File: config.mk
export PLATFORM = asap7
export DESIGN_NAME = bnn_neuron_accumulator
export DESIGN_NICKNAME = d
export VERILOG_FILES = /design/src/rtl/bnn_pkg.sv /design/src/rtl/bnn_result_slice.sv /design/src/rtl/bnn_neuron_accumulator.sv
export SDC_FILE = /design/constraint.sdc
export NUM_CORES = 1
export LEC_CHECK = 0
export BUFFER_PORTS_ARGS = -buffer_cell BUFx2_ASAP7_75t_R
export CAP_MARGIN = 20
export CORE_ASPECT_RATIO = 1.5
export CORE_MARGIN = 1.2
export CORE_UTILIZATION = 25
export CORNER = TC
export DETAILED_ROUTE_END_ITERATION = 7
export PLACE_DENSITY_LB_ADDON = 0.3
export SYNTH_ARGS = -nofsm -noshare
export SYNTH_HDL_FRONTEND = slang
export SYNTH_SLANG_ARGS = --single-unit
File: constraint.sdc
# times in ps, capacitances in fF
create_clock -name clk -period 800 [get_ports clk]
set_input_delay 40 -clock clk [delete_from_list [all_inputs] [get_ports clk]]
set_output_delay 40 -clock clk [all_outputs]
set_load 10 [all_outputs]
File: src/rtl/bnn_pkg.sv
// Shared defaults and state encoding for the BNN layer datapath.
package bnn_pkg;
  localparam int FAN_IN_DEF    = 784;
  localparam int NEURONS_DEF   = 1024;
  localparam int ALU_WIDTH     = 12;
  localparam int IDX_WIDTH_DEF = 10;
  localparam int THRESH_DEF    = FAN_IN_DEF / 2;

  typedef enum logic {
    IDLE  = 1'b0,
    ACCUM = 1'b1
  } acc_state_e;
endpackage

File: src/rtl/bnn_result_slice.sv
// One-entry valid/ready register; clr_i empties it synchronously.
module bnn_result_slice
  import bnn_pkg::*;
#(
  parameter int WIDTH = 1
) (
  input  logic             clk_i,
  input  logic             rst_ni,
  input  logic             clr_i,
  input  logic             load_i,
  input  logic [WIDTH-1:0] data_i,
  input  logic             ready_i,
  output logic             valid_o,
  output logic [WIDTH-1:0] data_o
);
  logic             valid_q, valid_d;
  logic [WIDTH-1:0] data_q, data_d;

  always_comb begin
    valid_d = valid_q;
    data_d  = data_q;
    if (clr_i) begin
      valid_d = 1'b0;
      data_d  = '0;
    end else if (load_i) begin
      valid_d = 1'b1;
      data_d  = data_i;
    end else if (valid_q && ready_i) begin
      valid_d = 1'b0;
      data_d  = '0;
    end
  end

  always_ff @(posedge clk_i or negedge rst_ni) begin
    if (!rst_ni) begin
      valid_q <= 1'b0;
      data_q  <= '0;
    end else begin
      valid_q <= valid_d;
      data_q  <= data_d;
    end
  end

  assign valid_o = valid_q;
  assign data_o  = data_q;
endmodule

File: src/rtl/bnn_neuron_accumulator.sv
// Bit-serial match counter with sign activation and per-layer neuron index.
module bnn_neuron_accumulator
  import bnn_pkg::*;
#(
  parameter int FAN_IN    = FAN_IN_DEF,
  parameter int NEURONS   = NEURONS_DEF,
  parameter int ACC_WIDTH = ALU_WIDTH,
  parameter int IDX_WIDTH = IDX_WIDTH_DEF,
  parameter int THRESH    = THRESH_DEF
) (
  input  logic                 clk,
  input  logic                 rst,
  input  logic                 en,
  input  logic                 in_valid,
  input  logic                 in_bit,
  output logic                 in_ready,
  output logic                 out_valid,
  input  logic                 out_ready,
  output logic [ACC_WIDTH-1:0] out_count,
  output logic                 out_act,
  output logic [IDX_WIDTH-1:0] out_idx,
  output logic                 layer_done
);
  if (FAN_IN >= 2**ACC_WIDTH) begin : g_bad_acc
    $error("ACC_WIDTH too narrow for FAN_IN");
  end
  if (NEURONS > 2**IDX_WIDTH) begin : g_bad_idx
    $error("IDX_WIDTH too narrow for NEURONS");
  end

  localparam logic [ACC_WIDTH-1:0] LAST_BIT = ACC_WIDTH'(FAN_IN - 1);
  localparam logic [ACC_WIDTH-1:0] THR      = ACC_WIDTH'(THRESH);
  localparam logic [IDX_WIDTH-1:0] IDX_LAST = IDX_WIDTH'(NEURONS - 1);
  localparam int                   SW       = ACC_WIDTH + 1 + IDX_WIDTH;

  acc_state_e           state_q, state_d;
  logic [ACC_WIDTH-1:0] acc_q, acc_d;
  logic [ACC_WIDTH-1:0] bit_cnt_q, bit_cnt_d;
  logic [IDX_WIDTH-1:0] nidx_q, nidx_d;
  logic                 layer_done_q, layer_done_d;
  logic [ACC_WIDTH-1:0] result;
  logic                 last_bit, accept, load, consume;
  logic [SW-1:0]        slice_q;

  assign last_bit = (bit_cnt_q == LAST_BIT);
  // Only the closing bit stalls: it alone would overwrite a held result.
  assign in_ready = (state_q == ACCUM) &&
                    !(last_bit && out_valid && !out_ready);
  assign accept   = in_valid && in_ready;
  assign load     = accept && last_bit;
  assign consume  = out_valid && out_ready;
  assign result   = acc_q + ACC_WIDTH'(!in_bit);

  always_comb begin
    state_d      = state_q;
    acc_d        = acc_q;
    bit_cnt_d    = bit_cnt_q;
    nidx_d       = nidx_q;
    layer_done_d = consume && (out_idx == IDX_LAST);
    if (!en) begin
      state_d      = IDLE;
      acc_d        = '0;
      bit_cnt_d    = '0;
      nidx_d       = '0;
      layer_done_d = 1'b0;
    end else begin
      unique case (state_q)
        IDLE: state_d = ACCUM;
        ACCUM: begin
          if (accept && last_bit) begin
            acc_d     = '0;
            bit_cnt_d = '0;
            nidx_d    = (nidx_q == IDX_LAST) ? '0 :
                        nidx_q + IDX_WIDTH'(1);
          end else if (accept) begin
            acc_d     = result;
            bit_cnt_d = bit_cnt_q + ACC_WIDTH'(1);
          end
        end
      endcase
    end
  end

  always_ff @(posedge clk or negedge rst) begin
    if (!rst) begin
      state_q      <= IDLE;
      acc_q        <= '0;
      bit_cnt_q    <= '0;
      nidx_q       <= '0;
      layer_done_q <= 1'b0;
    end else begin
      state_q      <= state_d;
      acc_q        <= acc_d;
      bit_cnt_q    <= bit_cnt_d;
      nidx_q       <= nidx_d;
      layer_done_q <= layer_done_d;
    end
  end

  bnn_result_slice #(
    .WIDTH(SW)
  ) u_slice (
    .clk_i  (clk),
    .rst_ni (rst),
    .clr_i  (!en),
    .load_i (load),
    .data_i ({result, (result >= THR), nidx_q}),
    .ready_i(out_ready),
    .valid_o(out_valid),
    .data_o (slice_q)
  );

  assign {out_count, out_act, out_idx} = slice_q;
  assign layer_done = layer_done_q;
endmodule

== Word level (Yosys, flattened, before mapping) ==
Cells that the tools add are included.

* Register bits: 60
* Output and inout port bits: 26
* Logic and storage cells: 50

* Add/subtract/negate cells: 3
* Magnitude comparators: 1
* Eq/ne operators: 7
* Mux-type cells: 20
* Reductions and logical operators: 12

{| class="wikitable"
|+ Operators with widths
! kind !! number
|-
| $mux 12 || 8
|-
| $mux 23 || 3
|-
| $mux 10 || 4
|-
| $eq 10x10->1 const B || 2
|-
| $add 12x1->12 || 1
|-
| $add 12x1->12 const B || 1
|-
| $eq 12x10->1 const B || 1
|-
| $ge 12x9->1 const B || 1
|-
| $add 10x1->10 const B || 1
|-
| $logic_and 1x1->1 || 7
|-
| $ne 3x1->1 const B || 2
|-
| $mux 1 || 5
|-
| $ne 2x1->1 const B || 2
|-
| $reduce_and 2->1 || 2
|-
| $logic_not 1->1 || 3
|}

== Longest topological paths before layout ==
Gate-level depths: netlist of the first run.

* Depth after elaboration: 10
* Depth in mapped cells: 8
* Mapped depth without buffers: 5

== Cells and area by module ==
From an unflattened synthesis of the first run, not the netlist that was laid out.

* Cell total of the unflattened synthesis: 352
* Area, all modules: 50.709 µm²

{| class="wikitable"
|+ By module, submodules not included
! module !! instances !! cells an instance !! area an instance (µm²)
|-
| bnn_neuron_accumulator || 1 || 219 || 32.236
|-
| bnn_result_slice || 1 || 133 || 18.473
|}

== Worst setup path before layout of the first run ==
Ideal clock, no wire load.

* Path kind: flip-flop to flip-flop
* From: register bit_cnt_q[9]
* To: register nidx_q[7]
* Setup time: 18.8 ps
* Arrival time: 307.1 ps
* Setup slack: 474.1 ps
* Stages on the path, launching flop included: 8
* Cell sequence: DFFASRHQNx1 -> OR2x2 -> OR5x1 -> BUFx3 -> OR5x1 -> BUFx2 -> XOR2x2 -> AND2x2

* Longest elaborated chain between the ends: 9

{| class="wikitable"
|+ Ends and longest elaborated chain
! item !! RTL line !! RTL
|-
| start: declaration || bnn_neuron_accumulator.sv:38 || <nowiki>logic [ACC_WIDTH-1:0] bit_cnt_q, bit_cnt_d;</nowiki>
|-
| start signal: assignment || bnn_neuron_accumulator.sv:94 || <nowiki>bit_cnt_q <= bit_cnt_d;</nowiki>
|-
| $eq 12x10->1 (*) || bnn_neuron_accumulator.sv:45 || <nowiki>assign last_bit = (bit_cnt_q == LAST_BIT);</nowiki>
|-
| $logic_and 1x1->1 (2 in series) || bnn_neuron_accumulator.sv:48 || <nowiki>!(last_bit && out_valid && !out_ready);</nowiki>
|-
| $logic_not 1->1 || bnn_neuron_accumulator.sv:48 ||
|-
| $logic_and 1x1->1 || bnn_neuron_accumulator.sv:47 || <nowiki>assign in_ready = (state_q == ACCUM) &&</nowiki>
|-
| $logic_and 1x1->1 || bnn_neuron_accumulator.sv:49 || <nowiki>assign accept = in_valid && in_ready;</nowiki>
|-
| $logic_and 1x1->1 (*) || bnn_neuron_accumulator.sv:70 || <nowiki>if (accept && last_bit) begin</nowiki>
|-
| $ne 2x1->1 (no line) (*) || n/a ||
|-
| $reduce_and 2->1 (no line) (*) || n/a ||
|-
| end signal: assignment || bnn_neuron_accumulator.sv:95 || <nowiki>nidx_q <= nidx_d;</nowiki>
|-
| end: declaration || bnn_neuron_accumulator.sv:39 || <nowiki>logic [IDX_WIDTH-1:0] nidx_q, nidx_d;</nowiki>
|}

Every way passes the cells marked *; elsewhere a longest branch is shown, timed or not.
A chain may end at the register's enable or synchronous reset.

== Final worst setup path of the first run ==
* From: register bit_cnt_q[0]
* To: register nidx_q[7]

Same word-level chain as after synthesis.

==> results of run 1 <==
-- final cells by class --
class	count	area share, %
Clock buffer	14	3.22
Timing Repair Buffer	32	4.32
Inverter	36	2.90
Clock inverter	2	0.295
Multi-Input combinational cell	184	36.1
Sequential cell	60	41.9
Tap cell	120	6.44
Tie cell	60	4.83
-- worst reg2reg max path: stages (launching register included) --
cell	delay [ps]
DFFASRHQNx1	84
OR4x2	64
OR3x1	65
OR5x1	80
XOR2x2	44
AND2x2	19
-- cells by family (layout without fill, tap and decap cells) --
kind of cell	count (synthesis)	count (layout)	synth area share, %
other	1	60	0.0958
buffers and inverters	54	84	7.09
DFF	60	60	49.8
xor gates and xnor gates	9	9	3.22
AOI/OAI and AO/OA	83	83	20.8
and+or+nand+nor	92	92	19.0
-- cells in the mapped netlist, drive strengths merged --
library cell,count
XNOR2,4
OR5,8
NOR3,2
OAI21,24
DFFASRHQN,60
OA211,5
XOR2,5
AND4,1
OAI22,9
OR3,20
NOR2,5
INV,36
AO32,17
AND2,8
AOI21,3
NAND2,16
BUF,18
AOI211,1
AND5,1
AND3,11
OR2,12
TIEHI,1
OA21,13
OR4,8
AO21,11
-- power by group --
group	total [uW]	switching [uW]	internal, uW
clock	74.8	33.6	41.1
sequential	57.9	4.72	53.2
combinational	18.9	11.3	7.55
total	152	49.7	102
-- cells in the final DEF, fill, tap and decap left out, types with 2 or more instances in the layout --
cell         instances
OR3x1               19
OR4x1                7
NOR2x1               5
OAI21x1             24
AO21x1              11
BUFx4                9
OAI22x1              9
AO32x1              17
BUFx8                2
OR2x2               12
AND2x2               8
DFFASRHQNx1         60
AND3x1              11
OA21x2              13
OA211x2              5
TIEHIx1             60
BUFx2               32
INVx1               36
NAND2x1             15
XOR2x2               5
NOR3x1               2
BUFx10               2
AOI21x1              3
XNOR2x1              2
XNOR2x2              2
OR5x1                8
-- routing by layer --
| metal | track usage [%] | part of all wire [%] |
|---|---|---|
| M2 | 9.10 | 36 |
| M3 | 9.54 | 55 |
| M4 | 1.45 | 5.7 |
| M5 | 1.62 | 2.7 |
| M6 | 0 | 0 |
| M7 | 0 | 0 |
-- stage by stage --
step	utilization (%)	worst slack (ps)	hold slack (ps)	cell area, sq um	total power (uW)
after floorplan	-	474	18.8	48.2	75.8
after global placement	29.5	433	61.2	52.4	78.4
after detailed placement	29.5	427	61.9	52.4	78.6
after CTS	30.6	427	12.7	54.3	153
after global routing	30.6	413	11.3	54.3	157
final	30.6	427	12.8	54.3	152
-- final timing paths --
| check | endpoint | slack [ps] | cells after the start | from |
|---|---|---|---|---|
| max reg2reg | nidx_q[7] | 427 | 5 | bit_cnt_q[0] |
| min in group asynchronous | u_slice.data_o[12] | 23 | 2 | rst |
| max | nidx_q[7] | 427 | 5 | bit_cnt_q[0] |
| max in group asynchronous | bit_cnt_q[1] | 735 | 2 | rst |
| min reg2reg | u_slice.data_o[1] | 61 | 1 | u_slice.data_o[1] |
| min | acc_q[0] | 13 | 3 | in_bit |
-- state kept, by name, summed over array words and instances (netlist names) --
| register | count |
|---|---|
| u_slice.data_o | 23 |
| acc_q | 12 |
| layer_done | 1 |
| bit_cnt_q | 12 |
| state_q | 1 |
| nidx_q | 10 |
| u_slice.valid_o | 1 |
==> impl_results.md, run 1 <==
- Depth of the CTS H-tree: 3
- Row Count: 60
- Worst skew pair latency: 62 ps
- Min-Delay Path Class: in2reg
- CP delay by family, top: simple AND/OR/NAND/NOR gates
- CTS resizes: 0
- Fin cells: 508
- Sequence of cells on the critical path: OR4x2, OR3x1, OR5x1, XOR2x2, AND2x2
- IO Port Bufs: 31
- Max incr delay on CP: 84 ps
- Worst-Margin Slew: 184 ps
- IO Count: 32
- First-pass GRT wire length: 1470 um
- Vias after detailed routing: 3106
- Root Buffer: BUFx4
- Dpl cells: 492
- Routed wl M3: 507 um
- Syn avg cell area: 0.153 sq um
- WP data arrival: 418 ps
- Post-CTS Setup Bufs: 0
- Endpoint class of the critical path: flop
- Largest net degree at the start of global routing: 61
- Bufs and invs on worst path: 0
- Synth cell types: 31
- WS Path Type: reg2reg
- Clock Skews: 4.37 ps
- HPWL after DPL: 644 um
- P per Cell Area: 2790 nW/um^2
- Cells after synthesis: 299
- DR DRC count: 0
- Slowest stage cell, crit path: DFFASRHQNx1
- Synth area leaders: DFFASRHQNx1, OAI21x1, AO32x1, OR3x1, INVx1
- Pleak: 0.0356 uW
- Slew Viols, Final: 0
- Vias/cell: 6.11
- Fraction of layout cells with a size suffix above 1: 24.7%
- Clock-pin slew on the worst setup and hold paths: 22 ps
- Maxcap violations: 0
- WL final: 914 um
- # diodes: 0
- Critical Path RT: 845 ps
- Fmax: 2680 MHz
- GRT Total Usage: 4.47%
- Period minus WS final: 373 ps
- Rel. slew slack: 42.6%
- M2 wire length: 329 um
- Die width: 13.4 um
- Total grt overflow: 0
- Die Area: 255 sq um
- ANT nets after route: 0
- VDD IR max: 1.06 mV
- Yosys top cell area share: 49.8%
- Syn Std Cell Area: 45.7 sq um
- Setup total negative slack: 0 ps
- Reg area: 22.7 sq um
- Max Fanout on Critical Path: 12
- Hold_buf cts: 0
- Fin crit share: 46.6%
- Layout Nets: 389
- Die H: 19.0 um
- CTS tree: built
- Flops & latches, synth: 60
- Pre-antenna DRT Iters: 4
- # setup viols final: 0
- Area growth syn-to-layout: 19.0%
- Clock Sink Count: 60
- RSZ-0062 raised after global routing: no
- Area of the multi-input gates: 19.6 sq um
- CTS Buf Count: 9
- Core area: 178 sq um
- DR WL M4: 52 um
- Sequential share of the synthesized area: 49.8%
- FILL cells: 853
- Placer Congestion: 0.519
- Status: completed
- Initial Utilization: 25.7%
- Avg WL per Cell: 1.80 um
- Yosys warns: 1
- Hold Vio Cnt, Final: 0
- Yosys top cell by area: DFFASRHQNx1
- Clk buf depth: 2
- Initial DRC Count: 47
- Startpoint class of the critical path: flop
- Vias in the first global route: 2979
Note: power is estimated with default switching activity, not from simulation.
==> run 2, diff against run 1 <==
- clock period: 800 -> 300 ps (I/O delays scaled with it)
==> impl_results.md, run 2 (synthesis results as in run 1) <==
- Avg WL per Cell: 1.76 um
- First-pass GRT wire length: 1560 um
- Combinational Power Share: 16.5%
- IO Port Bufs: 31
- Hold Vio Cnt, Final: 0
- Root Buffer: BUFx4
- Initial Utilization: 25.7%
- Depth of the CTS H-tree: 3
- Vias after detailed routing: 3281
- Endpoint class of the critical path: flop
- R2R setup slack: 1 ps
- Maxcap violations: 0
- WS Path Type: reg2reg
- Total grt overflow: 0
- VDD IR max: 3.16 mV
- # setup viols final: 0
- Bufs and invs on worst path: 1
- Fin cells: 560
- Fraction of layout cells with a size suffix above 1: 34.1%
- Sequential Power Share: 36.3%
- Initial DRC Count: 83
- Clock power frac: 47.1%
- Max Fanout on Critical Path: 6
- Pleak: 0.0453 uW
- Clock Sink Count: 60
- Vias in the first global route: 3125
- Rel. slew slack: 65.7%
- WP data arrival: 342 ps
- DR DRC count: 0
- Vias/cell: 5.86
- Status: completed
- Worst skew pair latency: 61 ps
- # diodes: 0
- Largest net degree at the start of global routing: 37
- Clock Skews: 3.50 ps
- Core area: 178 sq um
- Fin crit share: 99.7%
- Period minus WS final: 299 ps
- Pre-antenna DRT Iters: 4
- Die width: 13.4 um
- WL final: 986 um
- Startpoint class of the critical path: flop
- Clock-pin slew on the worst setup and hold paths: 20 ps
- Row Count: 60
- Placer Congestion: 0.524
- P per Cell Area: 6910 nW/um^2
- Sequence of cells on the critical path: OR4x2, OR3x2, OR5x1, BUFx3, OAI21x1, OA211x2
- Switching share of power: 31.2%
- Most frequent cells in the layout: DFFASRHQNx1, TIEHIx1, BUFx3, BUFx2, INVx1
- Clk buf depth: 2
- Int Pwr: 281 uW
- CP delay by family, top: simple AND/OR/NAND/NOR gates
- Worst-Margin Slew: 110 ps
- Number of flip-flops in the largest register: 23
- Die Area: 255 sq um
- ANT nets after route: 0
- GRT Total Usage: 4.80%
- Area growth syn-to-layout: 29.8%
- Die H: 19.0 um
- Critical Path RT: 343 ps
- Dpl cells: 534
- Net Sw Power: 128 uW
- CTS tree: built
- Fmax: 3340 MHz
- Setup total negative slack: 0 ps
- Layout Nets: 441
- CTS Buf Count: 9
- Max incr delay on CP: 63 ps
- Slowest stage cell, crit path: DFFASRHQNx1
- IO Count: 32
- Slew Viols, Final: 0
- Final Power: 409 uW
- RSZ-0062 raised after global routing: yes
- Min-Delay Path Class: in2reg
- HPWL after DPL: 732 um
[run 2: cell count changes in the layout (fill, tap and decap cells not counted), moves of 2 or more]
cell,delta
BUFx6f,+6
BUFx2,+7
OR3x1,-2
BUFx3,+40
OR3x2,+2
[run 2: final cells by class]
cell class                 instances  area [sq um]
sequential                        60          22.7
tie                               60          2.62
clock buffer                      16          1.87
fill                             872           118
inverter                          36          1.57
multi-input combinational        185          19.9
tap                              120          3.50
timing repair buffer              83          7.09
[run 2: final timing paths]
path	startpoint	end	depth (start not counted)
setup / recovery	bit_cnt_q[2]	nidx_q[8]	6
hold / removal	in_valid	bit_cnt_q[6]	4
setup reg to reg	bit_cnt_q[2]	nidx_q[8]	6
hold reg to reg	u_slice.data_o[1]	u_slice.data_o[1]	1
max in group asynchronous	rst	bit_cnt_q[7]	4
min in group asynchronous	rst	u_slice.data_o[21]	4
[run 2: power groups by stage]
stage	Combinational (uW)	Clock, uW	Sequential, uW
after floorplan	48.7	0	153
after CTS	67.3	197	149
after global routing	71.9	203	149
after global placement	65.3	0	153
after detailed placement	65.5	0	153
final	67.7	193	149
[run 2: what timing repair did]
action / in CTS / in global routing
pin swaps: 0 / 3
setup endpoints to repair: 10 / 25
resized for setup: 2 / 5
gates cloned: 0 / 1
hold endpoints to repair: 29 / 0
hold buffers: 6 / 0
setup buffers: 0 / 3
[run 2: metal layers]
metal  GRT usage (%)  vias up  routed length, um
M7                 0        -                  0
M6                 0        0                  0
M5              1.57        0                 24
M4              1.45       26                 60
M3              10.6      119                548
M2              9.64     1871                353
M1                 -     1265                  -
[run 2: metrics by stage]
stage / utilization (%) / hold WS (ps) / cell area (sq um) / setup WS [ps]
2_1_floorplan: - / -6.16 / 48.3 / -17.6
3_3_place_gp: 31.8 / 37.6 / 56.4 / 2.04
3_5_place_dp: 31.8 / 38.0 / 56.4 / -1.70
4_1_cts: 33.1 / 2.39 / 58.7 / 0.131
5_1_grt: 33.4 / 2.41 / 59.3 / -6.44
6_report: 33.4 / 3.97 / 59.3 / 0.990
[run 2: worst register-to-register path, delay by kind of cell, from the launching register on]
family	cells	stage delay, ps
and+or+nand+nor	3	149
buffers and inverters	1	27
DFF	1	63
AOI/OAI and AO/OA	2	41
==> run 3, diff against run 2 <==
- SETUP_SLACK_MARGIN: default -> 2.0
- clock period: 300 -> 280 ps (I/O delays scaled with it)
==> impl_results.md, run 3 (synthesis results as in run 1) <==
- ANT nets after route: 0
- Startpoint class of the critical path: flop
- CP startpoint: bit_cnt_q[3]
- Finished Cell Area: 61.1 sq um
- # diodes: 0
- Clock Sink Count: 60
- # setup viols final: 37
- HPWL after DPL: 751 um
- Maxcap violations: 0
- WS Path Type: reg2reg
- Worst-Margin Slew: 114 ps
- Vias/cell: 5.83
- Core area: 178 sq um
- Failing checks: negative setup slack
- Dpl cell area: 58.1 sq um
- GRT Total Usage: 4.88%
- Endpoint class of the critical path: flop
- DR DRC count: 0
- Vias after detailed routing: 3383
- Depth of the CTS H-tree: 3
- Die H: 19.0 um
- Hold Vio Cnt, Final: 0
- RSZ-0062 raised after global routing: yes
- R2R Path Start: bit_cnt_q[3]
- Worst skew pair latency: 60 ps
- Vias in the first global route: 3315
- VDD IR max: 2.71 mV
- CTS Buf Count: 9
- Period minus WS final: 297 ps
- IO Count: 32
- Rel. slew slack: 64.4%
- Avg WL per Cell: 1.71 um
- P per Cell Area: 6430 nW/um^2
- Worst hold start: in_bit
- Fraction of layout cells with a size suffix above 1: 36.7%
- Clk buf depth: 2
- Die width: 13.4 um
- Die Area: 255 sq um
- Pleak: 0.0501 uW
- Largest net degree at the start of global routing: 37
- Layout Nets: 465
- Setup WS post-layout: -17.0 ps
- Min-Delay Path Class: in2reg
- Row Count: 60
- Pre-antenna DRT Iters: 4
- Area growth syn-to-layout: 33.7%
- Fmax: 3370 MHz
- WL final: 992 um
- IO Port Bufs: 31
- Most common cell after layout, fill and taps aside: BUFx3
- Initial DRC Count: 64
- Clock-pin slew on the worst setup and hold paths: 18 ps
- Critical Path RT: 323 ps
- WP data arrival: 340 ps
- Status: complete, but fails checks
- Placer Congestion: 0.534
- Slew Viols, Final: 0
- Initial Utilization: 25.7%
- Root Buffer: BUFx4
- Most frequent cells in the layout: BUFx3, DFFASRHQNx1, TIEHIx1, BUFx2, INVx1
- Fin crit share: 106%
- CTS tree: built
- Clock Skews: 3.50 ps
- Setup total negative slack: -348 ps
- Number of flip-flops in the largest register: 23
- Max Fanout on Critical Path: 5
- First-pass GRT wire length: 1610 um
- Total grt overflow: 0
run 3: worst max-delay path: stages, from the launching register on:
cell and delay [ps]:
DFFASRHQNx1 64, OR4x2 52, OR3x1 42, OR5x1 57, BUFx6f 24, OAI21x1 11
OA211x2 28
run 3: where the power goes:
group	total (uW)	switching, uW	internal [uW]
combinational	77.4	43.0	34.3
clock	157	80.1	76.4
sequential	159	6.64	152
total	393	130	263
run 3: final cells by class:
| type | count | area (sq um) |
|---|---|---|
| fillers | 893 | 117 |
| flip-flops and latches | 60 | 22.7 |
| multi-input cells | 184 | 19.8 |
| repair buffers | 108 | 9.56 |
| well taps | 120 | 3.50 |
| tie cells | 60 | 2.62 |
| inverters | 36 | 1.57 |
| clock buffers | 12 | 1.24 |
run 3: final timing paths:
| path | end | slack [ps] | cells after the start |
|---|---|---|---|
| min reg2reg | u_slice.data_o[2] | 60 | 1 |
| min | acc_q[0] | 2 | 4 |
| min in group asynchronous | u_slice.data_o[4] | 14 | 5 |
| max in group asynchronous | bit_cnt_q[4] | 215 | 5 |
| max | nidx_q[8] | -17 | 6 |
| max reg2reg | nidx_q[8] | -17 | 6 |
run 3: routing by layer:
| layer | wire length (um) | GRT usage, % | up-vias |
|---|---|---|---|
| M1 | - | - | 1307 |
| M2 | 362 | 9.68 | 1937 |
| M3 | 558 | 11.0 | 113 |
| M4 | 50 | 1.37 | 26 |
| M5 | 21 | 1.51 | 0 |
| M6 | 0 | 0 | 0 |
| M7 | 0 | 0 | - |
run 3: repair_timing:
action / in CTS / in global routing
cloned: 2 / 0
endpoints found under the setup margin: 49 / 55
gates resized for setup: 4 / 3
hold buffers: 5 / 0
pin swaps: 13 / 15
endpoints found under the hold margin: 26 / 0
setup buffers: 7 / 5
run 3: per-stage QoR:
step                hold WS (ps)  instances  util (%)  worst slack [ps]  power, uW
floorplan                  -7.16        358         -             -37.6        217
detailed placement          36.4        549      32.7             -14.5        237
global placement            35.8        549      32.7             -10.2        236
global route               0.428        580      34.4             -23.3        410
finish                      1.72        580      34.4             -17.0        393
CTS                        0.289        575      34.1             -14.4        395
